--- src/rtl/mips_pkg.sv ---
// Shared types and defaults for the MIPS pipeline boundary registers.
// Holds the fetch entry record, IF/ID buffer state encoding and reset defaults.
package mips_pkg;

  localparam int          ADDR_W_DEF    = 32;
  localparam int          DATA_W_DEF    = 32;
  localparam logic [31:0] NOP_INSTR_DEF = 32'h0000_0000;  // sll $0,$0,0

  typedef struct packed {
    logic [ADDR_W_DEF-1:0] pc;
    logic [ADDR_W_DEF-1:0] pc_plus4;
    logic [DATA_W_DEF-1:0] instr;
  } fetch_entry_t;

  typedef enum logic [1:0] {
    EMPTY = 2'd0,
    ONE   = 2'd1,
    TWO   = 2'd2
  } ifid_state_t;

  function automatic fetch_entry_t reset_entry(input logic [DATA_W_DEF-1:0] nop);
    fetch_entry_t e;
    e.pc       = '0;
    e.pc_plus4 = ADDR_W_DEF'(4);
    e.instr    = nop;
    return e;
  endfunction

endpackage

--- src/rtl/ifid_entry_reg.sv ---
// Load-enabled fetch entry register with synchronous reset.
// Used for both the head and skid slots of the IF/ID buffer.
module ifid_entry_reg
  import mips_pkg::*;
#(
  parameter fetch_entry_t RST_VAL = reset_entry(NOP_INSTR_DEF)
) (
  input  logic         clk,
  input  logic         reset,
  input  logic         load,
  input  fetch_entry_t d,
  output fetch_entry_t q
);

  fetch_entry_t entry_d;
  fetch_entry_t entry_q;

  always_comb begin
    entry_d = entry_q;
    if (load) entry_d = d;
  end

  always_ff @(posedge clk) begin
    if (reset) entry_q <= RST_VAL;
    else       entry_q <= entry_d;
  end

  assign q = entry_q;

endmodule

--- src/rtl/if_id_skid_reg.sv ---
// IF/ID boundary: 2-entry skid buffer between fetch and decode.
// if_ready is decoded from registered state only, so decode stalls never reach the PC.
//
//   state | meaning
//   EMPTY | nothing held, id_valid=0, id_instr forced to NOP
//   ONE   | head holds the oldest entry, skid free
//   TWO   | head and skid both full (skid younger), if_ready=0
module if_id_skid_reg
  import mips_pkg::*;
#(
  parameter int                 ADDR_W    = ADDR_W_DEF,
  parameter int                 DATA_W    = DATA_W_DEF,
  parameter logic [DATA_W-1:0]  NOP_INSTR = NOP_INSTR_DEF
) (
  input  logic              clk,
  input  logic              reset,
  input  logic              if_valid,
  output logic              if_ready,
  input  logic [ADDR_W-1:0] if_pc,
  input  logic [DATA_W-1:0] if_instr,
  input  logic              flush,
  output logic              id_valid,
  input  logic              id_ready,
  output logic [ADDR_W-1:0] id_pc,
  output logic [ADDR_W-1:0] id_pc_plus4,
  output logic [DATA_W-1:0] id_instr,
  output logic [1:0]        occupancy
);

  localparam fetch_entry_t RST_ENTRY = reset_entry(NOP_INSTR);

  ifid_state_t  state_d, state_q;
  fetch_entry_t in_entry, head_din, head_q, skid_q;
  logic         head_load, skid_load;
  logic         push, pop;

  assign if_ready = (state_q != TWO);
  assign id_valid = (state_q != EMPTY);
  assign push     = if_valid & if_ready;
  assign pop      = id_valid & id_ready;

  // pc+4 is computed at capture so id_pc_plus4 comes straight off a flop
  always_comb begin
    in_entry.pc       = if_pc;
    in_entry.pc_plus4 = if_pc + ADDR_W'(4);
    in_entry.instr    = if_instr;
  end

  always_comb begin
    state_d   = state_q;
    head_load = 1'b0;
    skid_load = 1'b0;
    head_din  = in_entry;
    case (state_q)
      EMPTY: begin
        if (push) begin
          state_d   = ONE;
          head_load = 1'b1;
        end
      end
      ONE: begin
        if (push && pop) begin
          head_load = 1'b1;
        end else if (push) begin
          state_d   = TWO;
          skid_load = 1'b1;
        end else if (pop) begin
          state_d = EMPTY;
        end
      end
      TWO: begin
        if (pop) begin
          state_d   = ONE;
          head_load = 1'b1;
          head_din  = skid_q;
        end
      end
      default: state_d = EMPTY;
    endcase
    // head keeps its contents on flush so id_pc holds while EMPTY
    if (flush) begin
      state_d   = EMPTY;
      head_load = 1'b0;
      skid_load = 1'b0;
    end
  end

  always_ff @(posedge clk) begin
    if (reset) state_q <= EMPTY;
    else       state_q <= state_d;
  end

  ifid_entry_reg #(.RST_VAL(RST_ENTRY)) u_head (
    .clk   (clk),
    .reset (reset),
    .load  (head_load),
    .d     (head_din),
    .q     (head_q)
  );

  ifid_entry_reg #(.RST_VAL(RST_ENTRY)) u_skid (
    .clk   (clk),
    .reset (reset),
    .load  (skid_load),
    .d     (in_entry),
    .q     (skid_q)
  );

  assign id_pc       = head_q.pc;
  assign id_pc_plus4 = head_q.pc_plus4;
  assign id_instr    = id_valid ? head_q.instr : NOP_INSTR;
  assign occupancy   = state_q;

endmodule

--- config.mk ---
export PLATFORM = ihp-sg13g2
export DESIGN_NAME = if_id_skid_reg
export DESIGN_NICKNAME = d
export VERILOG_FILES = /design/src/rtl/mips_pkg.sv /design/src/rtl/ifid_entry_reg.sv /design/src/rtl/if_id_skid_reg.sv
export SDC_FILE = /design/constraint.sdc
export NUM_CORES = 1
export LEC_CHECK = 0
export BUFFER_PORTS_ARGS = -buffer_cell sg13g2_buf_2
export CAP_MARGIN = 20
export CORE_ASPECT_RATIO = 0.8
export CORE_MARGIN = 20
export CORE_UTILIZATION = 40
export DETAILED_ROUTE_END_ITERATION = 12
export PLACE_DENSITY_LB_ADDON = 0.2
export SLEW_MARGIN = 20
export SYNTH_ARGS = -nofsm -noshare
export SYNTH_HDL_FRONTEND = slang
export SYNTH_SLANG_ARGS = --single-unit
--- constraint.sdc ---
create_clock -name clk -period 3.4 [get_ports clk]
set_input_delay 0.34 -clock clk [delete_from_list [all_inputs] [get_ports clk]]
set_output_delay 0.34 -clock clk [all_outputs]
set_load 0.005 [all_outputs]
# == After elaboration in Yosys (flattened, before gate mapping) ==
# Cells that the tools add are included.
# op_classes
add_sub_neg,1
n_eq_ne,7
n_mux,17
bitwise_logic,2
reduce_logical,5
# op_table
operator,n
$mux W96,2
$add A32 B3 Y32 const B,1
$mux W32,1
$mux W2,5
$ne A2 B2 Y1 const B,4
$mux W1,7
$pmux W2 S3,1
$reduce_and A4 Y1,1
$ne A3 B3 Y1 const B,1
$pmux W1 S3,1
$and A1 B1 Y1,2
$eq A2 B1 Y1 const B,1
$eq A2 B2 Y1 const B,1
$logic_not A2 Y1,1
$reduce_bool A2 Y1,1
$reduce_or A2 Y1,1
$logic_and A1 B1 Y1,1
# word_totals
register_bits,194
input_bits,69
out_inout_bits,100
elab_cells,39

# == Longest topological paths before layout ==
# Gate-level depths: netlist (run 1).
# logic_depth
depth_word,6
mapped_depth,11
mapped_depth_nobuf,5

# == Modules after synthesis ==
# A second synthesis (run 1) with hierarchy kept.
# unflattened
cells_unflattened,1200
hier_area_um2,19517.5
# modules_own_cells
module,instances,cells_each,area_per_inst_um2,seq_area_each_um2
ifid_entry_reg,2,416,7564.2,4702.9
if_id_skid_reg,1,368,4389.0,98.0

# == Least setup slack after synthesis (run 1) ==
# OpenSTA, ideal clock, no wires.
# synth_timing
kind,input to register
startpoint,in if_pc[4]
endpoint,"reg u_head.entry_q, in the netlist u_head.q[58]"
setup_ns,0.126
arrival_time_ns,1.364
required_ns,3.274
slack_ns,1.910
stages,7
n_path_buf,2
path_cell_list,buf_8 nand4_1 or4_1 buf_1 or4_1 mux2_1 a21oi_1
# synth_between
elab_chain_cells,3
# synth_lines
item,line,source
from (decl),if_id_skid_reg.sv:19,"input logic [ADDR_W-1:0] if_pc,"
$add A32 B3 Y32 (*),if_id_skid_reg.sv:45,in_entry.pc_plus4 = if_pc + ADDR_W'(4);
$mux W96,if_id_skid_reg.sv:72,if (pop) begin
$mux W96 (*),if_id_skid_reg.sv:54,case (state_q)
to (signal assigned),ifid_entry_reg.sv:25,else entry_q <= entry_d;
to (decl),ifid_entry_reg.sv:16,fetch_entry_t entry_q;
# Every way passes the cells marked *; elsewhere a longest branch is shown, timed or not.
# A chain may end at the register's enable or synchronous reset.

# == Worst setup path after layout (run 1) ==
# layout_timing
startpoint,reg state_q[1] (netlist: occupancy[1])
endpoint,"reg u_head.entry_q, in the netlist u_head.q[95]"
# layout_between
elab_chain_cells,6
word_cells_on_any_way,15
classes_between,eq/ne (3); mux (7); bitwise (2); reduce/logical (3)
# layout_lines
item,line,source
from (decl),if_id_skid_reg.sv:32,"ifid_state_t state_d, state_q;"
from (signal assigned),if_id_skid_reg.sv:90,else state_q <= state_d;
$ne A2 B2 Y1 / $reduce_bool A2 Y1 (equally long branches),"if_id_skid_reg.sv:37, if_id_skid_reg.sv:38",
$and A1 B1 Y1 (on tied branches),"if_id_skid_reg.sv:39, if_id_skid_reg.sv:40",
$logic_and A1 B1 Y1,if_id_skid_reg.sv:62,if (push && pop) begin
$mux W1,if_id_skid_reg.sv:62,
$pmux W1 S3,if_id_skid_reg.sv:54,
$mux W1,if_id_skid_reg.sv:81,if (flush) begin
# Parallel ways exist; a longest one is shown, timed or not.

==> flow_summary.ini, run 1 <==
[setup_path]
path_buf_inv = 2
cp.required_ps = 3630
slowest_delay_ps = 460
cp_slowest_cell = nor2_1
r2r-end = u_head.q[95]
cpLargestDelayFamily = simple AND/OR/NAND/NOR gates
path_max_fanout = 8
r2r_cells = 7
reg2reg_from = occupancy[1]
end_kind = flop
arrival_ps = 2340
rrSetupSlack_ps = 1290
cp_cell_sequence = nor2b_1 > a22oi_1 > nor2_1 > buf_1 > buf_1 > nor2_1 > nor3_1
path_class = flop to flop
start_kind = flop

[detailed_routing]
topRoutingLayerUsed = Metal4
drt-metal2-wl_um = 21200
drc_errors = 0
drt_pre_antenna_iters = 4
wl_metal4_um = 477
vias_per_cell = 5.50
routed_wl_um = 41000
vias = 8549
dr_wl_metal3_um = 19300
drtIter0Drc = 354
ant_nets = 0
wl_per_cell_um = 26.4

[clock_tree]
cts_resized = 0
clkTransAtPathRegs_ps = 30
cts_setup_buffers = 0
cts_root_buf = buf_8
cts_sinks = 190
clkLatencyLatePin_ps = 370
cts_hold_buf = 0
cts.path.max_buffers = 3
cts_tree = done
cts_buffers = 49
cts_htree_levels = 5

[timing]
finalSetupTns_ps = 0
hold_violations = 0
setup_viol = 0
rsz0062_at_grt = false
whs_ps = 143
fin_skew_ps = 7.21
drv_fanout = 1
fin_ws_ps = 1290
finalMaxSlewViolations = 0
post-route-period-util_pct = 62.0
max_freq_mhz = 474
worst_slew_pin_slew_ps = 525
relSlewSlack_pct = 79.1
period_minus_slack_ps = 2110

[floorplanning]
initial_utilization_pct = 40.9
rows = 50
die-area_um2 = 65600
io-pin-count = 169
die_y_um = 233
die_x_um = 281
taps = 0
coreArea_um2 = 45500

[run_status]
status = finished, violations left
violations = fanout limit

[layout]
seq_area_um2 = 9310
final_cell_mix = dfrbpq_1 (190), tiehi (190), buf_2 (174), nor2_1 (171), nand2_1 (153)
stdcell_count = 1554
fillers = 2746
final_area_um2 = 22500
drive_gt1_share_pct = 14.5
multi_input_area_um2 = 7830
num_antenna_cells = 0
layout.nets = 1623
area_growth_pct = 20.9

[power]
switching_share_pct = 16.7
power_leakage_nw = 1530
p_clk_share_pct = 37.6
p_int_w = 0.00466
p_seq_share_pct = 56.3
power.switching_w = 0.000934
vdd_drop_max_mv = 7.02
power_frac_comb_pct = 6.1
p_per_area_nw_per_um2 = 248

[hold_path]
holdCritPathClass = input port to flop
hold_start = if_instr[26]
min_path_cells = 3
hold_end = u_skid.q[26]

[yosys]
syn_inst = 1204
synthXorXnorAreaFrac_pct = 1.64
synth_ff_type = dfrbpq_1
synth_cell_types = 31
ys_warn_count = 1
synth_mux_area_share_pct = 6.81
syn_area_per_cell_um2 = 15.5
yosys.area_share.simple_pct = 25.0
ys_seq_area_share_pct = 49.9
ys_seq_elements = 190
synth_compound_area_share_pct = 8.52
syn-cell-area_um2 = 18600
synth_comb_area_leader = simple AND/OR/NAND/NOR gates

[place]
port_buffers = 168
gp_congestion = 0.548
place_worst_setup_slack_ps = 1140
dp_hpwl_um = 32300
dp_cells = 1503
placed_cell_area_um2 = 21000

[run]
max-cap-violations = 0

[grt]
grt_start_max_net_pins = 17
antenna_found_initial = 0
grt_first_pass_wirelength_um = 63600
grtUsageTotal_pct = 8.23
overflow = 0
grt_pass1_vias = 9310
==> flip-flops by register name (all words and copies together), names as in the netlist <==
register,flops
occupancy,2
u_head.q,94
u_skid.q,94
==> worst register-to-register path: cells and delay by family (launching register included) <==
family | cells | stage delay [ps]
and+or+nand+nor | 4 | 860
buffers and inverters | 2 | 540
AOI/OAI and AO/OA | 1 | 310
DFF | 1 | 260
==> metrics by stage <==
step	total power [W]	utilization [%]
4_1_cts	0.00562	49.5
3_5_place_dp	0.00352	46.2
5_1_grt	0.00576	49.5
6_report	0.00559	49.5
2_1_floorplan	0.00339	-
3_3_place_gp	0.00351	46.2
==> power by group through the flow <==
stage	logic, W	registers (W)	clock network, W
finish	0.000341	0.00315	0.00210
global route	0.000386	0.00315	0.00222
CTS	0.000342	0.00315	0.00213
detailed placement	0.000340	0.00318	0
global placement	0.000338	0.00318	0
floorplan	0.000227	0.00316	0
==> Yosys cell counts, drive strengths merged (2+ instances only) <==
library cell	n	area, um2
dfrbpq	190	9310
buf	183	1430
nor2	171	1240
nand2	153	1110
a21oi	119	1090
nor3	82	744
mux2	70	1270
o21ai	47	426
nor2b	35	318
nand3	33	299
nand4	23	250
and3	14	178
inv	13	70.8
xnor2	13	189
nor4	8	109
or2	8	72.6
xor2	8	116
or4	7	102
and4	6	87.1
nand3b	6	76.2
and2	5	45.4
a21o	4	50.8
nand2b	2	18.1
==> cells by family (layout without fill, tap and decap cells) <==
group	Yosys count	in the layout
AND/OR/NAND/NOR	554	554
buffers and inverters	196	357
flip-flops	190	190
XOR/XNOR	21	21
multiplexers	70	70
other	1	190
AO/OA/AOI/OAI	172	172
==> layer usage <==
layer   vias to the layer above  global-route usage [%]
Metal1                     4618                       -
Metal3                       76                    14.1
Metal5                        -                       0
Metal4                        0                       0
Metal2                     3855                    19.4
==> layout make-up <==
| type | instances | share of cell area (%) |
|---|---|---|
| sequential | 190 | 41.3 |
| multi-input combinational | 817 | 34.7 |
| timing repair buffer | 293 | 10.8 |
| clock buffer | 49 | 6.67 |
| tie | 190 | 6.12 |
| inverter | 13 | 0.314 |
| clock inverter | 2 | 0.0483 |
==> worst max path at each step <==
| stage | depth (start not counted) | start | end | slack [ps] |
|---|---|---|---|---|
| 6_report | 7 | occupancy[1] | u_head.q[95] | 1290 |
| 5_1_grt | 7 | occupancy[1] | u_head.q[25] | 1000 |
| 4_1_cts | 7 | occupancy[1] | u_head.q[95] | 1270 |
| 3_5_place_dp | 8 | if_valid | u_head.q[2] | 1140 |
| 3_3_place_gp | 8 | if_valid | u_head.q[87] | 1220 |
| 2_1_floorplan | 7 | if_pc[4] | u_head.q[58] | 1910 |
Power figures use the tool's default switching activity.
==> run 2, diff against run 1 <==
- clock period: 3.4 -> 1.88 ns (I/O delays scaled with it)
==> run 2 against run 1 <==
The run still ends with fanout limit unresolved. Worst hold slack lost 120 ps. Via count grew 3.0%. Power is 82% higher. Count of clock-buffer cells in the layout unchanged. Global-route usage is 0.13 points higher. Combinational power increased by 100%. Utilization is 1.9 points higher. Register-to-register slack got worse by 960 ps. Design area is 3.9% higher. Sequential cell count is the same. Largest power group unchanged.
==> flow_summary.ini, run 2 (same netlist as run 1, synthesis figures left out) <==
[setup_path]
crit_start = occupancy[1]
endpoint = id_instr[29]
reg2reg_from = occupancy[0]
crit_top_cell = buf_2
path_class = flop to output pin
cp.required_ps = 1690
r2r-end = u_skid.q[24]
cpLargestDelayFamily = simple AND/OR/NAND/NOR gates
r2r_cells = 6
cp_slowest_cell = nor2_1
crit_cells = 5
arrival_ps = 1440
rrSetupSlack_ps = 330
start_kind = flop
slowest_delay_ps = 380
cp_cell_sequence = nor2_1 > buf_8 > buf_2 > nor2b_1 > buf_2
path_max_fanout = 8
end_kind = output pin
path_buf_inv = 3

[layout]
layout.nets = 1682
stdcell_count = 1613
utilization_pct = 51.4
num_antenna_cells = 0
fillers = 2667
area_growth_pct = 25.6
drive_gt1_share_pct = 15.1
final_cell_mix = dfrbpq_1 (190), tiehi (190), buf_2 (184), nor2_1 (171), nand2_1 (153)

[floorplanning]
die-area_um2 = 65600
die_y_um = 233
coreArea_um2 = 45500
die_x_um = 281
io-pin-count = 169
initial_utilization_pct = 40.9
rows = 50
taps = 0

[power]
p_per_area_nw_per_um2 = 435
power_leakage_nw = 1500
vdd_drop_max_mv = 9.57

[clock_tree]
clkTransAtPathRegs_ps = 30
cts_sinks = 190
cts_htree_levels = 5
cts_setup_buffers = 0
cts_buffers = 49
cts_tree = done
cts.path.max_buffers = 3
clkLatencyLatePin_ps = 380
cts_root_buf = buf_8

[grt]
antenna_found_initial = 0
grt_start_max_net_pins = 17
grt_first_pass_wirelength_um = 64500
overflow = 0
grt_pass1_vias = 9445
grtUsageTotal_pct = 8.36

[timing]
period_minus_slack_ps = 1630
post-route-period-util_pct = 86.4
hold_violations = 0
max_freq_mhz = 615
finalMaxSlewViolations = 0
relSlewSlack_pct = 82.6
setup_viol = 0
rsz0062_at_grt = false
finalSetupTns_ps = 0
drv_fanout = 1
fin_skew_ps = 6.29
worst_slew_pin_slew_ps = 435
whs_ps = 20.0

[detailed_routing]
vias = 8806
routed_wl_um = 41400
drc_errors = 0
vias_per_cell = 5.46
drt_pre_antenna_iters = 4
ant_nets = 0
wl_metal4_um = 643
wl_per_cell_um = 25.7
dr_wl_metal3_um = 19400
drt-metal2-wl_um = 21400
drtIter0Drc = 338

[place]
dp_cells = 1526
port_buffers = 168
dp_hpwl_um = 32600
gp_congestion = 0.544

[run]
max-cap-violations = 0

[run_status]
violations = fanout limit
status = finished, violations left

[hold_path]
holdCritPathClass = input port to flop
==> run 2: where the power goes <==
group	switching (W)	internal, W
clock network	0.00128	0.00253
registers	0.0000491	0.00564
logic	0.000377	0.000305
total	0.00171	0.00848
==> run 2: what timing repair did <==
action,CTS,global route
resized for setup,0,0
endpoints found under the hold margin,35,0
hold buffers,36,0
==> run 2: metal layers <==
metal	track usage, %	share of wire, %	vias to the layer above
Metal3	14.1	47	101
Metal1	-	-	4739
Metal2	19.9	52	3961
Metal4	0.0530	1.6	5
Metal5	0	0.022	-
==> run 2: worst min-delay path, stage by stage <==
cell and delay (ps):
buf_2 80, nand2_1 40, a21oi_1 50
==> run 2: metrics by stage <==
step                      power [W]  cell area, um2  setup WS (ps)
after CTS                    0.0103           23400            157
after detailed placement    0.00638           21300            190
after global routing         0.0105           23400           59.9
after floorplan             0.00613           20000            542
final                        0.0102           23400            255
after global placement      0.00637           21300            220
==> run 2: final cells by class <==
| type | count | area, um2 | area share [%] |
|---|---|---|---|
| clock buffer | 49 | 1500 | 6.42 |
| clock inverter | 2 | 10.9 | 0.0465 |
| inverter | 13 | 70.8 | 0.302 |
| multi-input combinational | 817 | 7830 | 33.4 |
| sequential | 190 | 9310 | 39.7 |
| tie | 190 | 1380 | 5.89 |
| timing repair buffer | 352 | 3320 | 14.2 |
==> run 2: worst min-delay path by stage <==
stage	start	to	cells past startpoint
after floorplan	u_head.q[45]	u_head.q[45]	2
after global placement	u_head.q[43]	u_head.q[43]	2
after detailed placement	u_head.q[43]	u_head.q[43]	2
after CTS	if_pc[28]	u_skid.q[92]	3
after global routing	if_instr[10]	u_skid.q[10]	3
final	if_pc[19]	u_skid.q[83]	3
==> run 3, diff against run 2 <==
- ABC_AREA: default -> 1
==> run 3 against run 2 <==
Sequential power about the same. Combinational power decreased by 8.5%. Die area fell by 6.3%. Largest power group unchanged. The run ends with fanout limit, setup timing unresolved. Area after synthesis fell by 7.5%. Sequential cell count unchanged. Clock power about the same. Wire length decreased by 7.1%. Power down 0.28%. Utilization rose by 1.4 points.
==> flow_summary.ini, run 3 <==
[clock_tree]
cts_buffers = 49
cts_sinks = 190
cts_htree_levels = 5
clkTransAtPathRegs_ps = 30
cts_root_buf = buf_8
clkLatencyLatePin_ps = 370
cts.path.max_buffers = 3
cts_tree = done

[floorplanning]
initial_utilization_pct = 41.0
taps = 0
rows = 48
io-pin-count = 169
die_x_um = 272
die-area_um2 = 61400
die_y_um = 226
coreArea_um2 = 42100

[yosys]
syn_inst = 1129
ys_seq_elements = 190
synth_cell_types = 24
ys_top_cells_by_area = dfrbpq_1 (54%), a21oi_1 (14%), o21ai_1 (9.7%)
syn-cell-area_um2 = 17200
ys_warn_count = 1
yosysTopAreaCell = dfrbpq_1
ys_seq_area_share_pct = 54.0
synth_most_common_cell = a21oi_1
synth.top_cell.area_share_pct = 54.0
syn_area_per_cell_um2 = 15.3
synth_ff_type = dfrbpq_1
synth_common_cells = a21oi_1 (269), dfrbpq_1 (190), o21ai_1 (185)

[layout]
final_cell_mix = a21oi_1 (266), dfrbpq_1 (190), tiehi (190), o21ai_1 (185), buf_1 (178)
drive_gt1_share_pct = 16.5
stdcell_count = 1583
area_growth_pct = 28.9
num_antenna_cells = 0
layout.nets = 1652
layout_commonest_cell = a21oi_1

[setup_path]
arrival_ps = 2160
end_kind = flop
reg2reg_from = occupancy[0]
start_kind = input port
cp.required_ps = 2130
path_max_fanout = 5
r2r_cells = 9
path_class = input port to flop
r2r-end = u_head.q[81]
rrSetupSlack_ps = 270

[power]
power.switching_w = 0.00170
power_frac_comb_pct = 6.1
p_seq_share_pct = 56.3
p_int_w = 0.00845
p_clk_share_pct = 37.5
power_leakage_nw = 1350
switching_share_pct = 16.8
p_per_area_nw_per_um2 = 457
vdd_drop_max_mv = 10.0

[timing]
period_minus_slack_ps = 1920
post-route-period-util_pct = 102
fin_skew_ps = 3.37
max_freq_mhz = 522
setup_viol = 5
rsz0062_at_grt = true
relSlewSlack_pct = 90.3
finalMaxSlewViolations = 0
drv_fanout = 1
hold_violations = 0
fin_ws_ps = -35.2
worst_slew_pin_slew_ps = 244
finalSetupTns_ps = -69.6

[grt]
grt_start_max_net_pins = 17
grt_pass1_vias = 8823
grtUsageTotal_pct = 8.20
antenna_found_initial = 0
grt_first_pass_wirelength_um = 58700
overflow = 0

[run_status]
status = finished, violations left
violations = fanout limit, setup timing

[place]
port_buffers = 168
gp_congestion = 0.506
dp_cells = 1517
dp_hpwl_um = 30500

[detailed_routing]
dr_wl_metal3_um = 18900
drc_errors = 0
drt_pre_antenna_iters = 4
wl_per_cell_um = 24.3
vias_per_cell = 5.31
drtIter0Drc = 320
ant_nets = 0
topRoutingLayerUsed = Metal5
vias = 8401
routed_wl_um = 38400
wl_metal4_um = 423
drt-metal2-wl_um = 19100

[hold_path]
hold_end = occupancy[0]
hold_start = flush
holdCritPathClass = input port to flop
min_path_cells = 3

[run]
max-cap-violations = 0
[run 3: cell types whose count changed in the layout (fill, tap and decap cells not counted), sizes merged, moves of 13 or more]
cell         delta
nand4          -13
and3           -14
mux2           -70
nor2           -92
inv            +92
nand2         -110
a21o           +13
buf            +50
dlygate4sd3    -34
nand3          -30
nor3           -70
a21oi         +151
o21ai         +138
[run 3: power groups by stage]
stage,registers (W),logic [W],clock network (W)
6_report,0.00572,0.000624,0.00381
5_1_grt,0.00573,0.000707,0.00404
4_1_cts,0.00572,0.000622,0.00386
3_5_place_dp,0.00577,0.000601,0
3_3_place_gp,0.00577,0.000597,0
2_1_floorplan,0.00575,0.000363,0
[run 3: kinds of logic (layout without fill, tap and decap cells)]
logic type,Yosys count,in the layout,share of synthesized area [%]
AO/OA/AOI/OAI,472,472,25.2
buffers and inverters,259,524,10.2
flip-flops,190,190,54.0
AND/OR/NAND/NOR,188,188,8.94
XOR/XNOR,19,19,1.60
other,1,190,0.0421
[run 3: how the worst max path moves through the flow]
stage / startpoint / end / cells after the start
after floorplan: if_pc[4] / u_head.q[61] / 14
after global placement: if_pc[3] / u_head.q[63] / 18
after detailed placement: if_pc[3] / u_head.q[61] / 17
after CTS: if_pc[4] / u_head.q[63] / 19
after global routing: if_pc[4] / u_head.q[62] / 20
final: if_pc[4] / u_head.q[62] / 20
[run 3: through the flow]
step	setup WS [ps]	utilization (%)	hold slack (ps)	area (um2)	total power [W]
3_3_place_gp	-496	48.4	278	20400	0.00637
3_5_place_dp	-539	48.4	283	20400	0.00637
6_report	-35.2	52.9	30.8	22200	0.0102
5_1_grt	-196	52.9	6.86	22200	0.0105
2_1_floorplan	-350	-	247	18600	0.00611
4_1_cts	-17.3	52.6	0.726	22100	0.0102
[run 3: worst max-delay path, cell delays in order]
cell and delay, ps:
buf_16 50, buf_8 60, nand3_1 120, nor3_2 110, nand4_1 160, nor3_2 110, nand4_1 180, nor3_2 120
nand4_1 120, buf_2 110, nor3_2 80, nand4_1 150, nor3_2 140, buf_8 110, nand3_1 80, buf_1 100
nand2_2 40, nand2_2 50, nand2_2 30, a21oi_1 50
[run 3: routing by layer]
| metal | vias to the layer above | GRT usage (%) |
|---|---|---|
| Metal1 | 4579 | - |
| Metal4 | 4 | 0.00698 |
| Metal3 | 108 | 14.9 |
| Metal5 | - | 0 |
| Metal2 | 3710 | 18.2 |
[run 3: layout make-up]
| type | count | area, um2 |
|---|---|---|
| Timing Repair Buffer | 368 | 3210 |
| Tie cell | 190 | 1380 |
| Inverter | 105 | 575 |
| Clock inverter | 2 | 10.9 |
| Clock buffer | 49 | 1500 |
| Fill cell | 2466 | 19800 |
| Sequential cell | 190 | 9310 |
| Multi-Input combinational cell | 679 | 6250 |
[run 3: repair_timing]
item                                    CTS  global route
endpoints found under the setup margin   10            41
endpoints found under the hold margin     5             0
gates resized for setup                  14            16
hold buffers                              2             0
pin swaps                                 4            11
setup buffers                             8            10
